File: config.mk
export PLATFORM = ihp-sg13g2
export DESIGN_NAME = mr1_mem_arbiter
export DESIGN_NICKNAME = d
export VERILOG_FILES = /design/src/rtl/mr1_mem_arbiter.sv
export SDC_FILE = /design/constraint.sdc
export NUM_CORES = 1
export LEC_CHECK = 0
export ABC_AREA = 1
export BUFFER_PORTS_ARGS = -buffer_cell sg13g2_buf_2
export CORE_ASPECT_RATIO = 1.5
export CORE_MARGIN = 20
export CORE_UTILIZATION = 38
export DETAILED_ROUTE_END_ITERATION = 12
export PLACE_DENSITY = 0.89
export REMOVE_ABC_BUFFERS = 1
export SYNTH_ARGS = -nofsm -noshare
export SYNTH_HDL_FRONTEND = slang
export SYNTH_SLANG_ARGS = --single-unit
File: constraint.sdc
create_clock -name clk -period 2.3 [get_ports clk]
set_input_delay 0.115 -clock clk [delete_from_list [all_inputs] [get_ports clk]]
set_output_delay 0.115 -clock clk [all_outputs]
set_load 0.005 [all_outputs]
File: src/rtl/mr1_mem_arbiter.sv
`default_nettype none
// ============================================================================
// Module   : mr1_mem_arbiter
// Brief    : Shares one memory port between MR1 fetch and data channels and
//            steers in-order read responses back through a tag FIFO.
// Revision : 1.0 - initial release
// ============================================================================
module mr1_mem_arbiter #(
    parameter int MAX_OUTSTANDING = 4,
    parameter int DATA_PRIO       = 1
) (
    input  logic        clk,
    input  logic        reset_n,
    input  logic        instr_req_valid,
    output logic        instr_req_ready,
    input  logic [31:0] instr_req_addr,
    output logic        instr_rsp_valid,
    output logic [31:0] instr_rsp_data,
    input  logic        data_req_valid,
    output logic        data_req_ready,
    input  logic        data_req_wr,
    input  logic [1:0]  data_req_size,
    input  logic [31:0] data_req_addr,
    input  logic [31:0] data_req_data,
    output logic        data_rsp_valid,
    output logic [31:0] data_rsp_data,
    output logic        mem_req_valid,
    input  logic        mem_req_ready,
    output logic        mem_req_wr,
    output logic [1:0]  mem_req_size,
    output logic [31:0] mem_req_addr,
    output logic [31:0] mem_req_data,
    input  logic        mem_rsp_valid,
    input  logic [31:0] mem_rsp_data,
    output logic        rsp_err
);

    localparam int PW = (MAX_OUTSTANDING > 1) ? $clog2(MAX_OUTSTANDING) : 1;
    localparam int CW = PW + 1;
    localparam logic [CW-1:0] C_MAX_CNT = CW'(MAX_OUTSTANDING);

    typedef enum logic [1:0] {
        S_IDLE   = 2'd0,
        S_HOLD_I = 2'd1,
        S_HOLD_D = 2'd2
    } state_t;

    state_t                   r_state;
    logic                     r_prefer_data;
    logic [MAX_OUTSTANDING-1:0] r_tags;
    logic [PW-1:0]            r_wr_ptr;
    logic [PW-1:0]            r_rd_ptr;
    logic [CW-1:0]            r_count;
    logic                     r_rsp_err;

    logic w_elig_i;
    logic w_elig_d;
    logic w_gnt_i;
    logic w_gnt_d;
    logic w_xfer;
    logic w_push;
    logic w_pop;
    logic w_head_tag;

    // Eligibility looks only at the registered count: a pop in the same
    // cycle never frees a slot for a read being granted now.
    always_comb begin
        w_elig_i = instr_req_valid && (r_count < C_MAX_CNT);
        w_elig_d = data_req_valid && (data_req_wr || (r_count < C_MAX_CNT));
        w_gnt_i  = 1'b0;
        w_gnt_d  = 1'b0;
        case (r_state)
            S_IDLE: begin
                if (w_elig_i && w_elig_d) begin
                    if ((DATA_PRIO != 0) || r_prefer_data) begin
                        w_gnt_d = 1'b1;
                    end else begin
                        w_gnt_i = 1'b1;
                    end
                end else begin
                    w_gnt_i = w_elig_i;
                    w_gnt_d = w_elig_d;
                end
            end
            S_HOLD_I: w_gnt_i = 1'b1;
            S_HOLD_D: w_gnt_d = 1'b1;
            default: ;
        endcase
        if (!reset_n) begin
            w_gnt_i = 1'b0;
            w_gnt_d = 1'b0;
        end
    end

    always_comb begin
        mem_req_valid = w_gnt_i | w_gnt_d;
        mem_req_wr    = 1'b0;
        mem_req_size  = 2'd0;
        mem_req_addr  = 32'd0;
        mem_req_data  = 32'd0;
        if (w_gnt_d) begin
            mem_req_wr   = data_req_wr;
            mem_req_size = data_req_size;
            mem_req_addr = data_req_addr;
            mem_req_data = data_req_data;
        end else if (w_gnt_i) begin
            mem_req_size = 2'd2;
            mem_req_addr = instr_req_addr;
        end
    end

    assign w_xfer          = mem_req_valid && mem_req_ready;
    assign instr_req_ready = w_xfer && w_gnt_i;
    assign data_req_ready  = w_xfer && w_gnt_d;
    assign w_push          = w_xfer && (w_gnt_i || !data_req_wr);
    assign w_pop           = reset_n && mem_rsp_valid && (r_count != '0);
    assign w_head_tag      = r_tags[r_rd_ptr];

    assign instr_rsp_valid = w_pop && !w_head_tag;
    assign data_rsp_valid  = w_pop && w_head_tag;
    assign instr_rsp_data  = instr_rsp_valid ? mem_rsp_data : 32'd0;
    assign data_rsp_data   = data_rsp_valid ? mem_rsp_data : 32'd0;
    assign rsp_err         = r_rsp_err;

    always_ff @(posedge clk) begin
        if (!reset_n) begin
            r_state       <= S_IDLE;
            r_prefer_data <= 1'b0;
        end else begin
            case (r_state)
                S_IDLE: begin
                    if (mem_req_valid && !mem_req_ready) begin
                        r_state <= w_gnt_d ? S_HOLD_D : S_HOLD_I;
                    end
                end
                S_HOLD_I, S_HOLD_D: begin
                    if (mem_req_ready) begin
                        r_state <= S_IDLE;
                    end
                end
                default: r_state <= S_IDLE;
            endcase
            // The channel just served loses the next tie.
            if (w_xfer) begin
                r_prefer_data <= w_gnt_i;
            end
        end
    end

    always_ff @(posedge clk) begin
        if (!reset_n) begin
            r_tags    <= '0;
            r_wr_ptr  <= '0;
            r_rd_ptr  <= '0;
            r_count   <= '0;
            r_rsp_err <= 1'b0;
        end else begin
            if (w_push) begin
                r_tags[r_wr_ptr] <= w_gnt_d;
                r_wr_ptr         <= r_wr_ptr + PW'(1);
            end
            if (w_pop) begin
                r_rd_ptr <= r_rd_ptr + PW'(1);
            end
            case ({w_push, w_pop})
                2'b10:   r_count <= r_count + CW'(1);
                2'b01:   r_count <= r_count - CW'(1);
                default: ;
            endcase
            if (mem_rsp_valid && (r_count == '0)) begin
                r_rsp_err <= 1'b1;
            end
        end
    end

endmodule
`default_nettype wire

* Word-level counts from Yosys, hierarchy flattened
Index checks and enable logic that the tools add are counted.
** Storage, ports and cells
- Input port bits :: 137
- Flip-flop bits (word level) :: 14
- Output and inout port bits :: 137
** Operators by class
- Bitwise operators :: 1
- Reductions and logical operators :: 25
- Add/sub/neg operators :: 4
- Magnitude comparators :: 4
- Equal/unequal tests :: 6
- Muxes and demuxes :: 24
** Operator list (count)
- $mux 32 :: 5
- $logic_and 1x1->1 :: 14
- $mux 2 :: 5
- $mux 1 :: 7
- $lt 2x3->1 const B :: 2
- $pmux 3 s2 :: 1
- $add 2x1->2 const B :: 2
- $bwmux 4 :: 1
- $eq 2x1->1 const B :: 2
- $eq 2x2->1 const B :: 2
- $ne 2x2->1 const B :: 2
- $pmux 1 s2 :: 2
- $pmux 2 s2 :: 1
- $add 3x1->3 const B :: 1
- $logic_not 1->1 :: 3
- $logic_not 3->1 :: 1
- $lt 3x3->1 const B :: 1
- $reduce_bool 3->1 :: 1
- $sub 3x1->3 const B :: 1
- $bmux 1 s2 :: 1
- $demux 1 s2 :: 1
- $ge 2x1->1 const B :: 1
- $logic_not 2->1 :: 1
- $logic_or 1x1->1 :: 2
- 4 further kinds :: 4

* Depth between registers and ports, before layout
Gate-level depths: netlist of the first run.
- Depth in word-level cells :: 12
- Mapped depth :: 10
- Gate-level depth less buffers :: 10

* Worst setup path before layout of the first run
OpenSTA, ideal clock, no wires.
- Path kind :: register to register
- Start point :: register r_count[2]
- End point :: register r_count[0]
- Arrival :: 863 ps
- Slack :: 1318 ps
- Required time :: 2181 ps
- Stages on the path, launching flop included :: 10
- Clock period less this slack :: 982 ps
- Setup time :: 119 ps
- Cell sequence :: dfrbpq_1 inv_2 nand2_1 o21ai_1 nand3_1 nand2_2 nand2_1 nand2_1 nand2_1 nor2b_1
** Between the ends
- Cells in the longest elaborated chain, start to end :: 12
- Elaborated cells on any way between the ends :: 21
** RTL lines
- start, declared :: RTL line 53 : logic [CW-1:0] r_count;
- start signal, assigned :: RTL line 166 : 2'b10: r_count <= r_count + CW'(1);
- start signal, assigned :: RTL line 167 : 2'b01: r_count <= r_count - CW'(1);
- $lt 3x3->1 :: RTL line 68, 69
- $logic_or 1x1->1 :: RTL line 69 : w_elig_d = data_req_valid && (data_req_wr || (r_count < C_MAX_CNT));
- $logic_and 1x1->1 :: RTL line 69
- $logic_and 1x1->1 :: RTL line 74 : if (w_elig_i && w_elig_d) begin
- $mux 1 :: RTL line 74
- $pmux 1 s2 :: RTL line 72 : case (r_state)
- $mux 1 :: RTL line 89 : if (!reset_n) begin
- $or 1x1->1 :: RTL line 96 : mem_req_valid = w_gnt_i | w_gnt_d;
- $logic_and 1x1->1 :: RTL line 112 : assign w_xfer = mem_req_valid && mem_req_ready;
- $logic_and 1x1->1 :: RTL line 115 : assign w_push = w_xfer && (w_gnt_i || !data_req_wr);
- $eq 2x1->1 or $eq 2x2->1 (tied branches) :: RTL line 165 : case ({w_push, w_pop})
- $pmux 3 s2 or $reduce_bool 2->1 (tied branches)
Parallel ways exist; a longest one is shown, timed or not.
A chain may end at the register's enable or synchronous reset.

* Worst setup path after layout of the first run
- Start point :: register r_count[0]
- End point :: output port data_rsp_data[26]
** Between the ends
- Cells in the longest elaborated chain, start to end :: 4
** RTL lines
- $reduce_bool 3->1 :: RTL line 116 : assign w_pop = reset_n && mem_rsp_valid && (r_count != '0);
- $logic_and 1x1->1 :: RTL line 116
- $logic_and 1x1->1 :: RTL line 120 : assign data_rsp_valid = w_pop && w_head_tag;
- $mux 32 :: RTL line 122 : assign data_rsp_data = data_rsp_valid ? mem_rsp_data : 32'd0;
- end, declared :: RTL line 26 : output logic [31:0] data_rsp_data,
No other way between the ends.

==> results.tsv, run 1 <==
stage	metric	value	unit
global_route	number of global-route vias before repair	2928	
critical_path	crit-path cells	nor3_1 -> nor3_2 -> inv_1 -> nor2_1 -> inv_1 -> buf_1 -> buf_1 -> nor2_1 -> buf_2	
min_path	worst hold path endpoint	r_count[2]	
cells_and_area	Syn-to-layout area delta	80.4	%
global_route	Tot GR Track Use	11.4	%
pwr	Leak	191	nW
detailed_routing	drt wl/cell	23.0	µm
detailed_routing	DR pass1 iterations	4	
yosys	Synth Instances	364	
placement	# port buffers	273	
critical_path	Startpoint Class	flip-flop	
cts	H-tree depth	1	
cts	Hold-fix buffers, CTS	0	
flow_run	max_cap viols	0	
yosys	Synthesis Warnings	1	
cts	Root Driver	buf_4	
yosys	Avg Inst Size Synth	9.08	µm²
cts	Clock Latency Late Sink	170	ps
critical_path	Critical Path Slowest Stage Cell	dfrbpq_1	
die	Initial Utilization	39.8	%
detailed_routing	DRT antenna net count	0	
sta	Setup WS post-layout	724	ps
sta	Worst Hold Slack	117	ps
sta	Fmax	635	MHz
detailed_routing	Vias per Instance	4.55	
die	FP Rows	29	
run_status	outcome	finished clean	
sta	Final Hold Vio Count	0	
critical_path	critical path type	reg -> out	
sta	Slew headroom	92.3	%
yosys	cell area after synthesis	3310	µm²
sta	Worst-Margin Slew	193	ps
die	core footprint	8310	µm²
cells_and_area	share of post-route cells with drive strength above 1	42.7	%
die	die height	154	µm
critical_path	CP max stage delay	220	ps
cts	clock tree sinks	14	
sta	minimum clock period	1580	ps
critical_path	Critical Path Sink Type	output port	
cts	post-CTS setup buffers	0	
yosys	library cells used by synthesis	18	
min_path	min-delay worst type	in -> reg	
global_route	first-pass GRT wire length	21.7	mm
global_route	GR Overflow Total	0	
placement	placed cell area	5920	µm²
global_route	initial antenna violation count	0	
sta	fin crit share	68.5	%
sta	max-fanout violation count	0	
sta	final setup fails	0	
min_path	Worst Hold Launch	reset_n	
die	die width	116	µm
die	Top Ports	274	
cts	CTS resizes	0	
detailed_routing	initial drt markers	147	
pwr	maximum VDD drop	0.00212	V
critical_path	Req. time, crit path	2180	ps
cts	CTS tree	built	
sta	Slew Limit Fails	0	
pwr	power per cell area	154	nW/µm²
cts	CTS Buffer Depth	2	
critical_path	WP data arrival	1460	ps
global_route	largest net degree at the start of global routing	9	
yosys	synthesis-stage register bit count	14	
sta	TNS Setup	0	ps
cells_and_area	ant diodes	0	
cts	CTS buffer count	3	
placement	Final Wtd Congestion	0.676	
detailed_routing	via count	3001	
die	Tapcells	0	
min_path	Hold Path Cell Cnt	3	
placement	hpwl dp	13.9	mm
placement	Post-Place Worst Slack	906	ps
cells_and_area	layout net count	799	
cells_and_area	final core utilization	71.7	%
critical_path	setup slack, reg-to-reg	1110	ps
critical_path	crit path max fanout	8	
detailed_routing	final wirelength	15.2	mm
die	die area	17900	µm²
detailed_routing	drc violations	0	
sta	RSZ-0062 raised after global routing	false	
cts	CTS clk-pin slew, worst paths	50	ps
critical_path	R2R Path Start	r_count[2]	
yosys	register area share after synthesis	20.7	%
sta	clock skew after layout	1.33	ps
critical_path	reg2reg end	r_tags[3]	
critical_path	worst reg2reg path depth	9	
cells_and_area	Design Area, Final	5960	µm²
## per-stage QoR
stage	std cells	power [mW]
2_1_floorplan	360	0.569
3_5_place_dp	657	0.822
4_1_cts	660	0.918
3_3_place_gp	657	0.810
6_report	660	0.917
5_1_grt	660	0.973
## area by class of cell
type / instances / area, µm²
inverter: 86 / 472
timing repair buffer: 297 / 2650
tie: 14 / 102
sequential: 14 / 686
clock buffer: 3 / 43.5
fill: 446 / 2350
multi-input combinational: 246 / 2010
## power by group
part / total, mW / switching [mW] / internal (mW)
logic: 0.440 / 0.224 / 0.216
clock network: 0.0956 / 0.0473 / 0.0481
registers: 0.381 / 0.0168 / 0.365
## worst max-delay path by stage
stage	cells past startpoint	endpoint	start	slack, ps
floorplan	7	r_tags[3]	r_count[2]	500
global placement	9	data_rsp_data[26]	r_count[0]	900
detailed placement	10	data_rsp_data[26]	reset_n	910
CTS	9	data_rsp_data[26]	r_count[0]	700
global route	9	data_rsp_data[26]	r_count[1]	540
finish	9	data_rsp_data[26]	r_count[0]	720
## critical path, delay by kind of cell (launching register included)
family / cells / cell delay (ps)
buffers and inverters: 5 / 620
and+or+nand+nor: 4 / 440
DFF: 1 / 220
## sequential cells by signal, summed over array words and instances (netlist names)
| signal | flops |
|---|---|
| r_state | 2 |
| rsp_err | 1 |
| r_tags | 4 |
| r_count | 3 |
| r_rd_ptr | 2 |
| r_wr_ptr | 2 |
## kinds of logic after synthesis
kind of cell	count (synthesis)	share of synthesized area, %
AOI/OAI and AO/OA	48	13.3
buffers and inverters	103	18.2
DFF	14	20.7
other	1	0.220
and+or+nand+nor	198	47.5
## synth_stat cells
cell type | number | share of area [%]
a21o_1 | 1 | 0.38
a21oi_1 | 10 | 2.7
buf_1 | 13 | 2.9
buf_2 | 4 | 1.1
dfrbpq_1 | 14 | 21
inv_1 | 84 | 14
inv_2 | 2 | 0.44
nand2_1 | 51 | 11
nand2_2 | 2 | 0.66
nand2b_1 | 2 | 0.55
nand3_1 | 11 | 3.0
nand4_1 | 2 | 0.66
nor2_1 | 85 | 19
nor2b_1 | 35 | 9.6
nor3_1 | 8 | 2.2
nor3_2 | 2 | 0.99
o21ai_1 | 37 | 10
tiehi | 1 | 0.22
## routing by layer
metal | global-route usage, % | wire length [µm] | part of all wire, % | up-vias
Metal1 | - | - | - | 1661
Metal2 | 25.6 | 6750 | 45 | 1279
Metal3 | 20.5 | 8090 | 53 | 61
Metal4 | 0.0269 | 313 | 2.1 | 0
Metal5 | 0 | 0 | 0 | -
## layout by cell type (no fill, tap or decap), drive strengths merged
master  instances
inv            86
nand2b          2
nor2           85
a21oi          10
nand3          11
o21ai          37
nand4           2
nor3           10
nand2          53
tiehi          14
nor2b          35
buf           300
dfrbpq         14
a21o            1
No activity file was read; power rests on OpenSTA's default activity.
==> run 2, diff against run 1 <==
--- a/config.mk
+++ b/config.mk
@@ -9,9 +9,9 @@
 export BUFFER_PORTS_ARGS = -buffer_cell sg13g2_buf_2
 export CORE_ASPECT_RATIO = 1.5
 export CORE_MARGIN = 20
-export CORE_UTILIZATION = 38
+export CORE_UTILIZATION = 35
 export DETAILED_ROUTE_END_ITERATION = 12
-export PLACE_DENSITY = 0.89
+export PLACE_DENSITY = 0.83
 export REMOVE_ABC_BUFFERS = 1
 export SYNTH_ARGS = -nofsm -noshare
 export SYNTH_HDL_FRONTEND = slang
==> constraint.sdc (replaced) <==
create_clock -name clk -period 1.5 [get_ports clk]
set_input_delay 0.075 -clock clk [delete_from_list [all_inputs] [get_ports clk]]
set_output_delay 0.075 -clock clk [all_outputs]
set_load 0.005 [all_outputs]
==> run 2 against run 1 <==
  * Clock skew up 2.8 ps
  * Highest routed layer unchanged
  * Critical path type unchanged
  * Total power up 56%
  * Sequential cell count unchanged
==> results.tsv, run 2 (synthesis gave the netlist of run 1 again) <==
stage	metric	value	unit
critical_path	CP delay by family, top	simple AND/OR/NAND/NOR gates	
detailed_routing	initial drt markers	150	
sta	max-fanout violation count	0	
critical_path	Critical Path Slowest Stage Cell	dfrbpq_1	
cts	Clock Latency Late Sink	170	ps
critical_path	crit-path cells	nor3_1 -> nor3_2 -> inv_2 -> nor2_1 -> inv_2 -> buf_1 -> nor2_1 -> buf_2	
cts	clock tree sinks	14	
cts	Hold-fix buffers, CTS	0	
detailed_routing	final wirelength	15.7	mm
sta	Fmax	722	MHz
cts	CTS Buffer Depth	2	
pwr	maximum VDD drop	0.00270	V
flow_run	max_cap viols	0	
cells_and_area	layout net count	805	
die	core footprint	8930	µm²
cells_and_area	max reg flops	4	
global_route	Tot GR Track Use	10.7	%
cts	Root Driver	buf_4	
cts	CTS clk-pin slew, worst paths	50	ps
critical_path	Critical Path Sink Type	output port	
die	die area	19000	µm²
detailed_routing	Vias per Instance	4.64	
sta	Slew Limit Fails	0	
critical_path	Startpoint Class	flip-flop	
cells_and_area	Design Area, Final	6020	µm²
cts	CTS buffer count	3	
placement	placed cell area	5940	µm²
sta	Worst-Margin Slew	192	ps
critical_path	CP Buf/Inv Count	4	
cts	H-tree depth	1	
critical_path	Req. time, crit path	1420	ps
cells_and_area	Biggest register	r_tags	
sta	Worst Hold Slack	76.6	ps
cells_and_area	Multi-input gate area	2010	µm²
critical_path	crit path max fanout	7	
cells_and_area	biggest regs	r_tags: 4 flops, r_count: 3 flops	
detailed_routing	via count	3091	
cells_and_area	ant diodes	0	
critical_path	CP max stage delay	230	ps
critical_path	critical path type	reg -> out	
cts	CTS tree	built	
cells_and_area	Seq. cell area	686	µm²
die	die height	159	µm
run_status	outcome	finished clean	
die	die width	119	µm
detailed_routing	drt wl/cell	23.6	µm
cells_and_area	most frequent cells in the layout	buf_2 (277), nor2_1 (85), inv_1 (81)	
cells_and_area	FILL cells	507	
global_route	initial antenna violation count	0	
sta	minimum clock period	1390	ps
placement	Final Wtd Congestion	0.679	
sta	final setup fails	0	
cells_and_area	share of post-route cells with drive strength above 1	43.5	%
placement	hpwl dp	14.4	mm
pwr	Leak	221	nW
min_path	min-delay worst type	in -> reg	
detailed_routing	DRT antenna net count	0	
detailed_routing	drc violations	0	
cells_and_area	most common cell after layout, fill and taps aside	buf_2	
placement	# port buffers	273	
global_route	largest net degree at the start of global routing	9	
die	Initial Utilization	37.0	%
sta	Slew headroom	92.3	%
detailed_routing	DR pass1 iterations	4	
sta	Final Hold Vio Count	0	
die	FP Rows	30	
pwr	power per cell area	237	nW/µm²
global_route	first-pass GRT wire length	21.9	mm
global_route	GR Overflow Total	0	
die	Top Ports	274	
sta	fin crit share	92.4	%
critical_path	WP data arrival	1310	ps
cells_and_area	Syn-to-layout area delta	82.2	%
sta	clock skew after layout	4.14	ps
global_route	number of global-route vias before repair	2956	
die	Tapcells	0	
-- run 2: layer usage --
layer / GRT usage [%] / wire [µm] / part of all wire [%]
Metal5: 0 / 0 / 0
Metal2: 23.9 / 7230 / 46
Metal3: 19.2 / 8220 / 52
Metal4: 0.245 / 291 / 1.8
-- run 2: path summary, 6_finish.rpt --
check | start | end | slack (ps) | depth (start not counted)
setup / recovery | r_count[0] | data_rsp_data[22] | 110 | 8
hold / removal | reset_n | r_count[0] | 80 | 3
setup reg to reg | r_count[2] | r_state[0] | 310 | 9
hold reg to reg | rsp_err | rsp_err | 290 | 2
-- run 2: layout make-up --
cell class,instances,share of cell area [%]
timing repair buffer,303,44.8
multi-input combinational,246,33.4
sequential,14,11.4
tie,14,1.69
inverter,86,7.92
clock buffer,3,0.723
-- run 2: stage by stage --
step / utilization, % / setup WS (ps) / total power, mW / cells / setup TNS, ps
final: 67.5 / 114 / 1.43 / 666 / 0
after global routing: 67.5 / -4.85 / 1.51 / 666 / -9.15
after CTS: 67.0 / 38.4 / 1.42 / 662 / 0
after detailed placement: 66.5 / 247 / 1.27 / 659 / 0
after global placement: 66.5 / 281 / 1.25 / 659 / 0
after floorplan: - / -302 / 0.873 / 360 / -7720
-- run 2: worst register-to-register path, delay by kind of cell (launching register included) --
kind / cells / stage delay, ps
and+or+nand+nor: 6 / 600
DFF: 1 / 220
AOI/OAI and AO/OA: 2 / 200
buffers and inverters: 1 / 40
-- run 2: what timing repair did --
| action | in CTS | in global routing |
|---|---|---|
| endpoints found under the setup margin | 0 | 46 |
| gates resized for setup | 0 | 7 |
| setup buffers | 0 | 4 |
-- run 2: power by group --
part	internal, mW	switching [mW]	total (mW)
logic	0.341	0.357	0.697
registers	0.559	0.0258	0.585
clock network	0.0738	0.0738	0.148
==> run 3, diff against run 2 <==
--- a/config.mk
+++ b/config.mk
@@ -5,11 +5,10 @@
 export SDC_FILE = /design/constraint.sdc
 export NUM_CORES = 1
 export LEC_CHECK = 0
-export ABC_AREA = 1
 export BUFFER_PORTS_ARGS = -buffer_cell sg13g2_buf_2
 export CORE_ASPECT_RATIO = 1.5
 export CORE_MARGIN = 20
-export CORE_UTILIZATION = 35
+export CORE_UTILIZATION = 34
 export DETAILED_ROUTE_END_ITERATION = 12
 export PLACE_DENSITY = 0.83
 export REMOVE_ABC_BUFFERS = 1
==> run 3 against run 2 <==
  * First-iteration DRC count is 26% lower
  * Clock skew down 0.83 ps
  * Via count down 14%
  * Critical path depth stayed put
  * Total power fell by 18%
  * Sequential power decreased by 6.8%
  * Design area fell by 4.8%
  * Largest cell class unchanged
  * Highest routed layer unchanged
==> results.tsv, run 3 <==
stage	metric	value	unit
cts	CTS clk-pin slew, worst paths	50	ps
yosys	Synth top cells by count	and2_1 (106), inv_1 (40), a22oi_1 (33)	
critical_path	Req. time, crit path	1420	ps
global_route	Tot GR Track Use	10.9	%
sta	fin crit share	91.0	%
cts	Root Driver	buf_4	
global_route	number of global-route vias before repair	2674	
detailed_routing	routed wl Metal4	300	µm
die	core footprint	8820	µm²
sta	Slew headroom	90.2	%
min_path	Worst Hold Launch	mem_req_ready	
pwr	Internal Power	0.871	mW
cells_and_area	max reg flops	4	
detailed_routing	final wirelength	15.6	mm
yosys	area share of the leading cell type in the synthesized netlist	30.8	%
pwr	total chip power	1.17	mW
sta	RSZ-0062 raised after global routing	false	
cts	CTS Buffer Depth	2	
yosys	register area share after synthesis	22.0	%
cells_and_area	ant diodes	0	
global_route	GR Overflow Total	0	
placement	placed cell area	5680	µm²
detailed_routing	Metal3 wire len	9.29	mm
detailed_routing	drc violations	0	
critical_path	R2R Path Start	r_count[2]	
yosys	Yosys top cell by area	and2_1	
min_path	min-delay worst type	in -> reg	
cells_and_area	share of post-route cells with drive strength above 1	51.1	%
yosys	area share of xor/xnor cells in the synthesized design	2.33	%
yosys	ys flop type	dfrbpq_1	
critical_path	Critical Path Sink Type	output port	
sta	max-fanout violation count	0	
cts	clock tree sinks	14	
cells_and_area	Syn-to-layout area delta	83.7	%
pwr	maximum VDD drop	0.00181	V
yosys	main combinational cell family by area after synthesis	simple AND/OR/NAND/NOR gates	
cells_and_area	Biggest register	r_tags	
die	die width	118	µm
cts	CTS buffer count	3	
critical_path	critical path type	reg -> out	
yosys	Synthesis Warnings	1	
sta	Slew Limit Fails	0	
yosys	Simple-Gate Fraction of Synth Area	40.9	%
cells_and_area	most frequent cells in the layout	buf_2 (279), and2_1 (105), inv_1 (40)	
critical_path	WP data arrival	1290	ps
pwr	sequential power share	46.5	%
sta	final setup fails	0	
placement	# port buffers	273	
cts	Clock Latency Late Sink	180	ps
critical_path	Startpoint Class	flip-flop	
sta	TNS Setup	0	ps
detailed_routing	DR pass1 iterations	4	
pwr	Clock Power Share	12.9	%
detailed_routing	initial drt markers	111	
critical_path	Critical Path Start	r_count[2]	
cells_and_area	layout net count	706	
die	Initial Utilization	35.4	%
yosys	Compound-Gate Fraction of Synth Area	14.9	%
yosys	Synth Instances	270	
detailed_routing	via count	2672	
placement	Final Wtd Congestion	0.751	
pwr	power per cell area	205	nW/µm²
pwr	Combinational Power Share	40.6	%
detailed_routing	drt wl/cell	27.4	µm
cts	post-CTS setup buffers	0	
global_route	first-pass GRT wire length	21.1	mm
flow_run	max_cap viols	0	
yosys	mux contribution to synthesized area	4.71	%
yosys	cell area after synthesis	3120	µm²
yosys	main area contributors after synthesis	and2_1 (31%), dfrbpq_1 (22%), a22oi_1 (11%)	
sta	Fmax	732	MHz
sta	Worst-Margin Slew	246	ps
yosys	synthesis-stage register bit count	14	
die	die area	18600	µm²
detailed_routing	Vias per Instance	4.71	
sta	clock skew after layout	3.31	ps
yosys	library cells used by synthesis	30	
cts	H-tree depth	1	
sta	minimum clock period	1370	ps
cts	Hold-fix buffers, CTS	0	
cts	CTS tree	built	
pwr	Leak	235	nW
cells_and_area	most common cell after layout, fill and taps aside	buf_2	
pwr	Net Sw Frac	25.8	%
detailed_routing	DRT Metal2 WL	5.97	mm
global_route	largest net degree at the start of global routing	9	
pwr	NetSw	0.302	mW
run_status	outcome	finished clean	
cells_and_area	final core utilization	65.0	%
die	Top Ports	274	
cells_and_area	biggest regs	r_tags: 4 flops, r_count: 3 flops	
global_route	initial antenna violation count	0	
die	Tapcells	0	
die	die height	157	µm
yosys	top-count cell post-synth	and2_1	
sta	Final Hold Vio Count	0	
die	FP Rows	30	
yosys	Avg Inst Size Synth	11.6	µm²
detailed_routing	DRT antenna net count	0	
placement	hpwl dp	14.2	mm
cells_and_area	Design Area, Final	5730	µm²
critical_path	crit path max fanout	8	
-- run 3: cell types whose count changed after synthesis, moves of 6 or more --
cell     delta
a21oi_1     -8
a22oi_1    +33
and2_1    +106
buf_1       -6
inv_1      -44
mux2_1      +6
nand2_1    -46
nand3_1    -11
nor2_1     -77
nor2b_1    -34
o21ai_1    -33
-- run 3: metrics by stage --
stage	hold slack (ps)	instances	setup slack (ps)
after floorplan	134	262	-481
after global placement	228	562	316
after detailed placement	228	564	248
after CTS	36.0	567	36.3
after global routing	34.0	567	35.4
final	35.2	567	135
-- run 3: layout make-up --
class	instances	area (µm²)
Sequential cell	14	686
Clock buffer	3	43.5
Multi-Input combinational cell	194	1970
Inverter	40	218
Tie cell	14	102
Fill cell	494	3090
Timing Repair Buffer	302	2710
-- run 3: worst paths after layout --
kind,slack [ps],end,cells past startpoint
worst max-delay path,130,mem_req_addr[28],8
worst min-delay path,40,r_state[1],2
worst max register to register,230,r_tags[1],6
worst min register to register,330,r_state[0],1
-- run 3: metal layers --
layer   share of wire [%]  global-route usage (%)
Metal5                  0                       0
Metal4                1.9                   0.288
Metal3                 60                    21.9
Metal2                 38                    21.3
-- run 3: logic make-up (layout without fill, tap and decap cells) --
family / count (synthesis) / in the layout
simple gates: 139 / 139
buf+inv: 61 / 345
compound gates: 43 / 43
flops: 14 / 14
mux: 7 / 7
xor+xnor: 5 / 5
other cells: 1 / 14
-- run 3: repair_timing --
action / in CTS / in global routing
hold endpoints to repair: 0 / 0
gates resized for setup: 0 / 2
setup endpoints to repair: 0 / 28
-- run 3: power groups by stage --
stage          clock network (mW)  registers [mW]  logic (mW)
2_1_floorplan                   0           0.549       0.180
4_1_cts                     0.153           0.546       0.474
5_1_grt                     0.167           0.547       0.515
3_5_place_dp                    0           0.553       0.472
3_3_place_gp                    0           0.552       0.458
6_report                    0.151           0.545       0.477
-- run 3: critical path, cell delays in order (launching register included) --
cell and delay, ps:
dfrbpq_1 230, nor2_1 80, a21o_1 160, and2_2 170
buf_2 130, buf_1 130, a22oi_1 100, inv_1 40
buf_2 90
